===== config.mk =====
export PLATFORM = ihp-sg13g2
export DESIGN_NAME = csa_mult_sequencer
export DESIGN_NICKNAME = d
export VERILOG_FILES = /design/src/rtl/wallace_pkg.sv /design/src/rtl/csa_mult_sequencer_csa_row.sv /design/src/rtl/csa_mult_sequencer.sv
export SDC_FILE = /design/constraint.sdc
export NUM_CORES = 1
export LEC_CHECK = 0
export ABC_AREA = 1
export BUFFER_PORTS_ARGS = -buffer_cell sg13g2_buf_2
export CAP_MARGIN = 20
export CORE_ASPECT_RATIO = 0.6
export CORE_MARGIN = 20
export CORE_UTILIZATION = 35
export DETAILED_ROUTE_END_ITERATION = 7
export PLACE_DENSITY_LB_ADDON = 0.1
export SYNTH_ARGS = -nofsm -noshare
export SYNTH_HDL_FRONTEND = slang
export SYNTH_HIERARCHICAL = 1
export SYNTH_SLANG_ARGS = --single-unit

===== constraint.sdc =====
create_clock -name clk -period 3.4 [get_ports clk]
set_input_delay 0.17 -clock clk [delete_from_list [all_inputs] [get_ports clk]]
set_output_delay 0.17 -clock clk [all_outputs]
set_load 0.005 [all_outputs]

===== src/rtl/wallace_pkg.sv =====
// Shared types and constants for the Wallace-tree multiplier family.
// Pure declarations: no logic, no latency, no flow control.
package wallace_pkg;

    localparam int DEFAULT_WIDTH = 8;

    typedef enum logic [1:0] {
        IDLE    = 2'd0,
        ACCUM   = 2'd1,
        RESOLVE = 2'd2,
        DONE    = 2'd3
    } state_e;

    function automatic int prod_width(input int width);
        return 2 * width;
    endfunction

endpackage


===== src/rtl/csa_mult_sequencer_csa_row.sv =====
// Half adder cell and a row of 3:2 compressors built from half-adder pairs.
// Purely combinational, zero latency, no flow control.
module half_adder (
    input  logic a_i,
    input  logic b_i,
    output logic sum_o,
    output logic carry_o
);

    assign sum_o   = a_i ^ b_i;
    assign carry_o = a_i & b_i;

endmodule

module csa_row #(
    parameter int WIDTH = 16
) (
    input  logic [WIDTH-1:0] x_i,
    input  logic [WIDTH-1:0] y_i,
    input  logic [WIDTH-1:0] z_i,
    output logic [WIDTH-1:0] sum_o,
    output logic [WIDTH-1:0] carry_o
);

    logic [WIDTH-1:0] s1;
    logic [WIDTH-1:0] c1;
    logic [WIDTH-1:0] c2;

    // Two half adders chained per bit; OR of their carries is the majority.
    for (genvar g = 0; g < WIDTH; g++) begin : g_bit
        half_adder u_ha0 (
            .a_i     (x_i[g]),
            .b_i     (y_i[g]),
            .sum_o   (s1[g]),
            .carry_o (c1[g])
        );
        half_adder u_ha1 (
            .a_i     (s1[g]),
            .b_i     (z_i[g]),
            .sum_o   (sum_o[g]),
            .carry_o (c2[g])
        );
    end

    assign carry_o = c1 | c2;

endmodule


===== src/rtl/csa_mult_sequencer.sv =====
// Iterative unsigned multiplier: N carry-save accumulate steps, then half-adder carry resolve.
// Latency N+k+2 cycles (k resolve steps, 0..2N); start is ignored while busy.
module csa_mult_sequencer
    import wallace_pkg::*;
#(
    parameter int WIDTH = DEFAULT_WIDTH
) (
    input  logic                 clk,
    input  logic                 rst,
    input  logic                 start,
    input  logic [WIDTH-1:0]     a,
    input  logic [WIDTH-1:0]     b,
    output logic                 busy,
    output logic                 done,
    output logic [2*WIDTH-1:0]   product
);

    localparam int PW = prod_width(WIDTH);
    localparam int IW = $clog2(WIDTH) + 1;
    localparam logic [IW-1:0] LAST_STEP = IW'(WIDTH - 1);

    state_e            state_q, state_d;
    logic [PW-1:0]     s_q, s_d;
    logic [PW-1:0]     c_q, c_d;
    logic [WIDTH-1:0]  a_q, a_d;
    logic [WIDTH-1:0]  b_q, b_d;
    logic [IW-1:0]     i_q, i_d;
    logic [PW-1:0]     product_q, product_d;

    logic              b_bit;
    logic [PW-1:0]     a_ext;
    logic [PW-1:0]     pp;
    logic [PW-1:0]     csa_sum;
    logic [PW-1:0]     csa_carry;
    logic [PW-1:0]     ha_sum;
    logic [PW-1:0]     ha_carry;

    assign b_bit = |(b_q & (WIDTH'(1) << i_q));
    assign a_ext = {{WIDTH{1'b0}}, a_q};
    assign pp    = b_bit ? (a_ext << i_q) : '0;

    csa_row #(
        .WIDTH (PW)
    ) u_csa (
        .x_i     (s_q),
        .y_i     (c_q),
        .z_i     (pp),
        .sum_o   (csa_sum),
        .carry_o (csa_carry)
    );

    // Resolve row: plain half adders, ripple happens over successive cycles.
    for (genvar g = 0; g < PW; g++) begin : g_resolve
        half_adder u_ha (
            .a_i     (s_q[g]),
            .b_i     (c_q[g]),
            .sum_o   (ha_sum[g]),
            .carry_o (ha_carry[g])
        );
    end

    always_comb begin
        state_d   = state_q;
        s_d       = s_q;
        c_d       = c_q;
        a_d       = a_q;
        b_d       = b_q;
        i_d       = i_q;
        product_d = product_q;
        case (state_q)
            IDLE: begin
                if (start) begin
                    a_d     = a;
                    b_d     = b;
                    s_d     = '0;
                    c_d     = '0;
                    i_d     = '0;
                    state_d = ACCUM;
                end
            end
            ACCUM: begin
                s_d = csa_sum;
                c_d = csa_carry << 1;
                i_d = i_q + IW'(1);
                if (i_q == LAST_STEP) begin
                    state_d = RESOLVE;
                end
            end
            RESOLVE: begin
                if (c_q == '0) begin
                    product_d = s_q;
                    state_d   = DONE;
                end else begin
                    s_d = ha_sum;
                    c_d = ha_carry << 1;
                end
            end
            DONE: begin
                state_d = IDLE;
            end
            default: begin
                state_d = IDLE;
            end
        endcase
    end

    always_ff @(posedge clk or posedge rst) begin
        if (rst) begin
            state_q   <= IDLE;
            s_q       <= '0;
            c_q       <= '0;
            a_q       <= '0;
            b_q       <= '0;
            i_q       <= '0;
            product_q <= '0;
        end else begin
            state_q   <= state_d;
            s_q       <= s_d;
            c_q       <= c_d;
            a_q       <= a_d;
            b_q       <= b_d;
            i_q       <= i_d;
            product_q <= product_d;
        end
    end

    assign busy    = (state_q != IDLE);
    assign done    = (state_q == DONE);
    assign product = product_q;

endmodule


==> results of run 1 <==
[layout by cell type (no fill, tap or decap)]
master and n:
inv_4 16, nor2b_2 1, inv_2 17, nand3_1 12, xor2_1 48, nor2_1 49, nand2_2 17, buf_1 46
buf_2 36, mux2_1 12, nand2b_1 3, dfrbpq_1 69, nand4_1 1, tielo 5, buf_8 1, nor4_1 1
a22oi_1 31, inv_1 89, a21oi_1 49, and3_1 1, nor3_1 2, buf_16 16, nor2b_1 36, nor2_2 6
nand2_1 108, o21ai_1 29
[area by class of cell]
type | count | area [µm²]
clock inverters | 11 | 59.9
fillers | 1404 | 12900
repair buffers | 82 | 660
multi-input cells | 406 | 3880
clock buffers | 17 | 749
tie cells | 5 | 36.3
inverters | 111 | 722
flip-flops and latches | 69 | 3380
[report_power, final]
group | switching [W] | total, W | internal (W)
registers | 0.000255 | 0.00185 | 0.00160
logic | 0.000937 | 0.00169 | 0.000756
clock network | 0.000311 | 0.00102 | 0.000713
[layer usage]
metal | track usage [%] | vias up | share of wire, % | routed length [µm]
Metal5 | 0 | - | 0 | 0
Metal1 | - | 2123 | - | -
Metal4 | 0 | 0 | 0.41 | 67
Metal2 | 12.7 | 1711 | 49 | 7900
Metal3 | 11.1 | 23 | 51 | 8290
[worst register-to-register path: cells and delay by family, from the launching register on]
family / cells / stage delay, ps
DFF: 1 / 230
and+or+nand+nor: 11 / 1050
buffers and inverters: 5 / 460
AOI/OAI and AO/OA: 1 / 50
[per-stage QoR]
step           util, %  total power (W)  cells  worst slack, ps
2_1_floorplan        -          0.00312    617             1820
3_3_place_gp      38.7          0.00356    673             1480
3_5_place_dp      38.7          0.00356    673             1490
4_1_cts           42.3          0.00462    701             1470
5_1_grt           42.3          0.00489    701             1290
6_report          42.3          0.00457    701             1480
[registers in the layout, summed over array words and instances, names as in the netlist]
register and flops:
a_q 8, s_q 16, state_q 2, i_q 4, c_q 15, b_q 8
product 16
[worst max path at each step]
stage	from	to	slack, ps
after floorplan	rst	a_q[0]	1820
after global placement	i_q[1]	c_q[15]	1480
after detailed placement	c_q[9]	c_q[12]	1490
after CTS	i_q[1]	c_q[15]	1470
after global routing	c_q[11]	c_q[12]	1290
final	i_q[1]	c_q[15]	1480
==> impl_metrics.csv, run 1 <==
group,metric,value,unit
clock_tree,clock-sinks,69,
layout,fin_area,9490,µm²
critical_path,critical_path.max_fanout,8,
clock_tree,ctsResizeCount,0,
timing,fin_skew,4.39,ps
critical_path,crit_path_frequent_cell,"nand2_1",
clock_tree,clkSlewWorstSetupHoldPaths,30,ps
run_status,violations,"fanout limit",
synth,synth.cell_area,8240,µm²
clock_tree,worstSkewPairLatency,300,ps
route,wl_per_cell,23.2,µm
critical_path,crit_type,"register to register",
clock_tree,tritoncts,"built",
route,drc,0,
critical_path,start_kind,"register",
timing,report.final.setup_viol,0,
clock_tree,cts_inserted_buffers,17,
clock_tree,cts_setup_buffers,0,
timing,hold_viol_final,0,
critical_path,reg2reg_slack,1480,ps
placement,placed_area,8680,µm²
clock_tree,clockRootBuffer,"buf_8",
route,vias_per_cell,5.50,
critical_path,critPathTopFamily,"simple AND/OR/NAND/NOR gates",
route,num_vias,3857,
timing,finalSetupTns,0,ps
grt,antenna_found_initial,0,
timing,drv_slew,0,
critical_path,slowest_stage,"dfrbpq_1",
placement,portBuffers,36,
synth,syn_avg_cell_area,13.4,µm²
synth,synth_cells,613,
flow_run,max_cap_violations,0,
pwr,power.density,482,nW/µm²
placement,place.gp.congestion,0.477,
floorplanning,die_height,159,µm
layout,drive_gt1_share,15.7,%
clock_tree,h-tree-depth,4,
clock_tree,ctsHoldBuffers,0,
worst_hold_path,hold_class,"input port to register",
run_status,outcome,"finished, violations left",
grt,grt_max_degree,17,
critical_path,r2r_end,"c_q[15]",
synth,yosys_warnings,52,
critical_path,cp_slowest_stage_delay,230,ps
floorplanning,nWellTaps,0,
worst_hold_path,hold_path_depth,3,
critical_path,reg2regPathDepth,17,
timing,worst_pin_slew,379,ps
floorplanning,start_util,36.7,%
route,ant_nets,0,
timing,grt_setup_unrepaired,"false",
route,drt_wl_total,16.2,mm
pwr,ir_worst_vdd,8.81,mV
placement,dpl.hpwl,12.7,mm
timing,drv_fanout,1,
critical_path,path_buf_inv,5,
timing,slew-limit-headroom,84.9,%
clock_tree,clockBufferDepth,2,
floorplanning,io_pins,37,
timing,fin_crit,1920,ps
layout,num_antenna_cells,0,
grt,grt_pass1_wl,26.2,mm
pwr,leakagePower,859,nW
critical_path,cp-end-kind,"register",
timing,clock.fmax,520,MHz
layout,nNetsFinal,711,
grt,grt_pass1_vias,4134,
critical_path,path_depth,17,
route,drt_iter0_markers,113,
floorplanning,core_area,22400,µm²
worst_hold_path,hold_start,"a[1]",
critical_path,required,3570,ps
grt,grt_overflow,0,
timing,holdWs,52.9,ps
critical_path,timing.rr.start,"i_q[1]",
floorplanning,dieArea,37800,µm²
timing,finalCritPeriodShare,56.6,%
floorplanning,rows,30,
critical_path,worstPathCellList,"buf_1 > inv_4 > nor2_1 > nand2_1 > nor2b_1 > nand2_1 > nand2_1 > nor2_2 > inv_1 > nor3_1 > nand2_1 > inv_1 > inv_4 > nand2_2 > a22oi_1 > nor2b_1 > nor2_1",
grt,grtUsageTotal,5.92,%
layout,synthToLayoutAreaGrowth,15.2,%
route,drt-pass1-iter-count,4,
critical_path,arrival,2090,ps
worst_hold_path,holdPathEnd,"a_q[1]",
floorplanning,fp.dieW,238,µm
Note: power is estimated with default switching activity, not from simulation.
==> run 2: changes to the inputs <==
==> constraint.sdc (replaced) <==
create_clock -name clk -period 1.6 [get_ports clk]
set_input_delay 0.08 -clock clk [delete_from_list [all_inputs] [get_ports clk]]
set_output_delay 0.08 -clock clk [all_outputs]
set_load 0.005 [all_outputs]
==> impl_metrics.csv, run 2 (synthesis gave the netlist of run 1 again) <==
group,metric,value,unit
grt,grt_overflow,0,
clock_tree,clock-sinks,69,
route,drc,0,
route,ant_nets,0,
placement,place.gp.congestion,0.479,
critical_path,slowest_stage,"dfrbpq_2",
route,num_vias,3943,
critical_path,worstPathCellList,"buf_1 > nand2_2 > inv_1 > a21oi_1 > nand2_1 > nor2b_2 > buf_2 > nand3_1 > nand2_2 > nand2_1 > inv_1 > inv_4 > nand2_2 > a22oi_1 > nor2b_1 > nor2_1",
grt,grt_use_metal2,13.2,%
layout,synthToLayoutAreaGrowth,21.8,%
floorplanning,rows,30,
critical_path,crit_path_start,"i_q[0]",
grt,grt_pass1_vias,4262,
timing,holdWs,110,ps
pwr,power_frac_seq,39.5,%
critical_path,crit_end,"c_q[9]",
pwr,leakagePower,832,nW
pwr,switching_share,32.7,%
worst_hold_path,hold_class,"input port to register",
critical_path,cp_slowest_stage_delay,220,ps
timing,drv_fanout,1,
timing,drv_slew,0,
timing,worst_pin_slew,245,ps
timing,finalCritPeriodShare,91.8,%
timing,hold_viol_final,0,
critical_path,reg2reg_slack,130,ps
timing,slew-limit-headroom,90.2,%
layout,nNetsFinal,752,
route,drt_wl_total,16.4,mm
critical_path,r2r_end,"c_q[9]",
grt,use_metal3,10.9,%
grt,antenna_found_initial,0,
critical_path,timing.rr.start,"i_q[0]",
grt,grt.busiest_layer,"Metal2",
flow_run,max_cap_violations,0,
placement,dpl.hpwl,12.9,mm
timing,fin_skew,3.82,ps
route,vias_per_cell,5.31,
route,drt-pass1-iter-count,4,
run_status,outcome,"finished, violations left",
clock_tree,h-tree-depth,4,
floorplanning,nWellTaps,0,
route,drt_iter0_markers,161,
pwr,comb_power_share,39.0,%
clock_tree,clockRootBuffer,"buf_8",
clock_tree,worstSkewPairLatency,290,ps
grt,grt_max_degree,17,
grt,grtUsageTotal,5.97,%
timing,report.final.setup_viol,0,
pwr,clkPwrFrac,21.6,%
critical_path,arrival,1640,ps
critical_path,reg2regPathDepth,16,
layout,layout.cells.non_filler,742,
critical_path,crit_path_frequent_cell,"nand2_2",
critical_path,path_depth,16,
critical_path,cp-end-kind,"register",
timing,clock.fmax,681,MHz
pwr,p_sw,0.00325,W
pwr,power.density,993,nW/µm²
critical_path,required,1770,ps
run_status,violations,"fanout limit",
layout,layout_common_cells,"106 x nand2_1, 89 x inv_1, 67 x dfrbpq_1, 60 x buf_1, 48 x xor2_1",
placement,place_inst,695,
pwr,p_int,0.00670,W
timing,grt_setup_unrepaired,"true",
route,wl_per_cell,22.1,µm
floorplanning,dieArea,37800,µm²
clock_tree,tritoncts,"built",
layout,num_antenna_cells,0,
floorplanning,io_pins,37,
floorplanning,core_area,22400,µm²
placement,place_ws,-21.2,ps
clock_tree,clockBufferDepth,2,
critical_path,start_kind,"register",
clock_tree,cts_inserted_buffers,17,
floorplanning,fp.dieW,238,µm
critical_path,critPathTopFamily,"simple AND/OR/NAND/NOR gates",
clock_tree,clkSlewWorstSetupHoldPaths,30,ps
critical_path,crit_type,"register to register",
pwr,ir_worst_vdd,41.0,mV
layout,drive_gt1_share,17.8,%
critical_path,critical_path.max_fanout,7,
critical_path,path_buf_inv,5,
floorplanning,die_height,159,µm
timing,fin_crit,1470,ps
layout,mostFrequentLayoutCell,"nand2_1",
timing,worst_slack,131,ps
timing,finalSetupTns,0,ps
placement,portBuffers,36,
floorplanning,start_util,36.7,%
grt,use_metal4,0.0230,%
grt,grt_pass1_wl,26.7,mm
layout,final_core_util,44.7,%
==> run 2: worst min-delay path: stages <==
cell      delay (ps)
buf_2             60
nor2_1            60
nand2b_1          90
a21oi_1           40
==> run 2: worst min path at each step <==
| stage | from | slack, ps | cells after the start | to |
|---|---|---|---|---|
| final | start | 110 | 4 | state_q[1] |
| after global routing | start | 110 | 4 | state_q[1] |
| after global placement | a[3] | 260 | 3 | a_q[3] |
| after CTS | start | 90 | 4 | state_q[1] |
| after detailed placement | a[3] | 260 | 3 | a_q[3] |
| after floorplan | a[1] | 190 | 2 | a_q[1] |
==> run 2: per-stage QoR <==
stage / instance area [µm²] / total power (W)
6_report: 10000 / 0.00996
5_1_grt: 10000 / 0.0106
4_1_cts: 9980 / 0.00997
3_5_place_dp: 8890 / 0.00771
3_3_place_gp: 8890 / 0.00769
2_1_floorplan: 8260 / 0.00664
==> run 2: power groups by stage <==
stage,registers (W),clock network [W],logic [W]
6_report,0.00393,0.00215,0.00388
5_1_grt,0.00403,0.00227,0.00433
4_1_cts,0.00395,0.00219,0.00382
3_5_place_dp,0.00396,0,0.00375
3_3_place_gp,0.00396,0,0.00373
2_1_floorplan,0.00380,0,0.00284
==> run 2: final cells by class <==
cell class / count / area [µm²]
clock buffer: 17 / 749
clock inverter: 11 / 59.9
fill: 1393 / 12400
inverter: 111 / 722
multi-input combinational: 406 / 3920
sequential: 69 / 3380
tie: 5 / 36.3
timing repair buffer: 123 / 1170
==> run 2: repair_timing <==
action / 4_1_cts / 5_1_grt
gates resized for setup: 3 / 11
cloned: 0 / 0
setup buffers: 0 / 3
endpoints found under the hold margin: 16 / 0
hold buffers: 16 / 0
endpoints found under the setup margin: 4 / 25
==> run 2: layer usage <==
layer	wire length, µm	vias to the layer above
Metal3	8170	28
Metal1	-	2196
Metal2	8130	1717
Metal4	102	2
Metal5	2	-
==> run 3: changes to the inputs <==
--- a/config.mk
+++ b/config.mk
@@ -6,14 +6,16 @@
 export NUM_CORES = 1
 export LEC_CHECK = 0
 export ABC_AREA = 1
-export BUFFER_PORTS_ARGS = -buffer_cell sg13g2_buf_2
 export CAP_MARGIN = 20
 export CORE_ASPECT_RATIO = 0.6
 export CORE_MARGIN = 20
 export CORE_UTILIZATION = 35
 export DETAILED_ROUTE_END_ITERATION = 7
+export DONT_BUFFER_PORTS = 1
 export PLACE_DENSITY_LB_ADDON = 0.1
+export RECOVER_POWER = 50
 export SYNTH_ARGS = -nofsm -noshare
 export SYNTH_HDL_FRONTEND = slang
 export SYNTH_HIERARCHICAL = 1
 export SYNTH_SLANG_ARGS = --single-unit
+export TNS_END_PERCENT = 5
==> impl_metrics.csv, run 3 (synthesis gave the netlist of run 1 again) <==
group,metric,value,unit
run_status,outcome,"finished, violations left",
run_status,violations,"fanout limit",
critical_path,arrival,1670,ps
grt,grt_pass1_wl,26.4,mm
layout,synthToLayoutAreaGrowth,17.6,%
critical_path,start_kind,"register",
critical_path,required,1770,ps
floorplanning,die_height,159,µm
grt,grt.busiest_layer,"Metal2",
clock_tree,clockBufferDepth,2,
placement,place.gp.congestion,0.479,
placement,place_inst,654,
floorplanning,core_area,22400,µm²
timing,drv_slew,0,
placement,placed_area,8530,µm²
placement,dpl.hpwl,12.7,mm
route,wl_per_cell,23.4,µm
layout,fin_area,9690,µm²
floorplanning,dieArea,37800,µm²
flow_run,max_cap_violations,0,
clock_tree,clockRootBuffer,"buf_8",
timing,clock.fmax,665,MHz
timing,slew-limit-headroom,90.4,%
critical_path,crit_type,"register to register",
floorplanning,fp.dieW,238,µm
timing,finalSetupTns,0,ps
route,drt_wl_total,16.5,mm
clock_tree,clkSlewWorstSetupHoldPaths,30,ps
floorplanning,io_pins,37,
layout,mostFrequentLayoutCell,"nand2_1",
floorplanning,start_util,36.7,%
route,ant_nets,0,
timing,drv_fanout,1,
timing,finalCritPeriodShare,93.9,%
timing,holdWs,38.6,ps
route,drc,0,
grt,grt_pass1_vias,4092,
timing,report.final.setup_viol,0,
route,vias_per_cell,5.55,
timing,grt_setup_unrepaired,"true",
clock_tree,tritoncts,"built",
floorplanning,nWellTaps,0,
grt,antenna_found_initial,0,
timing,fin_crit,1500,ps
clock_tree,cts_inserted_buffers,17,
layout,nNetsFinal,713,
layout,layout_common_cells,"105 x nand2_1, 88 x inv_1, 67 x dfrbpq_1, 55 x buf_1, 49 x a21oi_1",
critical_path,critical_path.max_fanout,8,
grt,use_metal4,0.0115,%
timing,worst_pin_slew,242,ps
grt,grt_max_degree,17,
layout,layout.cells.non_filler,703,
pwr,power.density,1020,nW/µm²
route,drt-pass1-iter-count,4,
clock_tree,h-tree-depth,4,
layout,num_antenna_cells,0,
timing,hold_viol_final,0,
floorplanning,rows,30,
worst_hold_path,hold_class,"input port to register",
grt,grt_overflow,0,
critical_path,cp-end-kind,"register",
placement,portBuffers,0,
route,drt_iter0_markers,126,
route,num_vias,3905,
clock_tree,worstSkewPairLatency,300,ps
pwr,total_power,0.00989,W
timing,fin_skew,10.0,ps
clock_tree,clock-sinks,69,
layout,drive_gt1_share,13.7,%
grt,use_metal3,10.9,%
pwr,ir_worst_vdd,30.5,mV
pwr,leakagePower,853,nW
grt,grt_use_metal2,13.1,%
grt,grtUsageTotal,5.95,%
[run 3: cell count changes in the layout (fill, tap and decap cells not counted), sizes merged]
cell	change
buf	-40
dlygate4sd3	+1
[run 3: report_power, final]
part | switching (W) | internal, W
Combinational | 0.00204 | 0.00171
Clock | 0.000649 | 0.00151
Sequential | 0.000575 | 0.00340
Total | 0.00327 | 0.00662
[run 3: layout make-up]
cell class	count	area (µm²)
Multi-Input combinational cell	406	3900
Clock inverter	11	59.9
Tie cell	5	36.3
Clock buffer	17	749
Inverter	111	724
Fill cell	1389	12700
Sequential cell	69	3380
Timing Repair Buffer	84	831
[run 3: final timing paths]
path	to	cells past startpoint	startpoint	slack, ps
max in group asynchronous	product[15]	3	rst	990
min in group asynchronous	b_q[2]	2	rst	220
max	s_q[6]	11	i_q[0]	100
min	state_q[1]	3	start	40
min reg2reg	product[11]	2	product[11]	300
max reg2reg	s_q[6]	11	i_q[0]	100
[run 3: worst max-delay path: stages, from the launching register on]
cell      delay (ps)
dfrbpq_2         210
buf_8            100
buf_2             80
o21ai_1          140
nand2_1           90
o21ai_1           70
nand2_1          100
a21oi_1          120
xor2_1           100
a22oi_1          140
nor2b_1          160
nor2_1            70
[run 3: repair_timing]
action,in CTS,in global routing
setup buffers,0,4
pin swaps,0,2
hold buffers,17,0
resized for setup,0,12
hold endpoints to repair,17,0
setup endpoints to repair,1,27
[run 3: per-layer routing]
metal / part of all wire (%) / vias up / wire length (µm)
Metal5: 0 / - / 0
Metal4: 0.70 / 0 / 115
Metal3: 50 / 34 / 8250
Metal2: 49 / 1742 / 8100
Metal1: - / 2129 / -
[run 3: per-stage QoR]
step	util, %	setup WS (ps)
6_report	43.2	96.9
5_1_grt	43.2	-12.1
4_1_cts	42.9	-1.59
3_5_place_dp	38.0	4.74
3_3_place_gp	38.0	30.8
2_1_floorplan	-	108
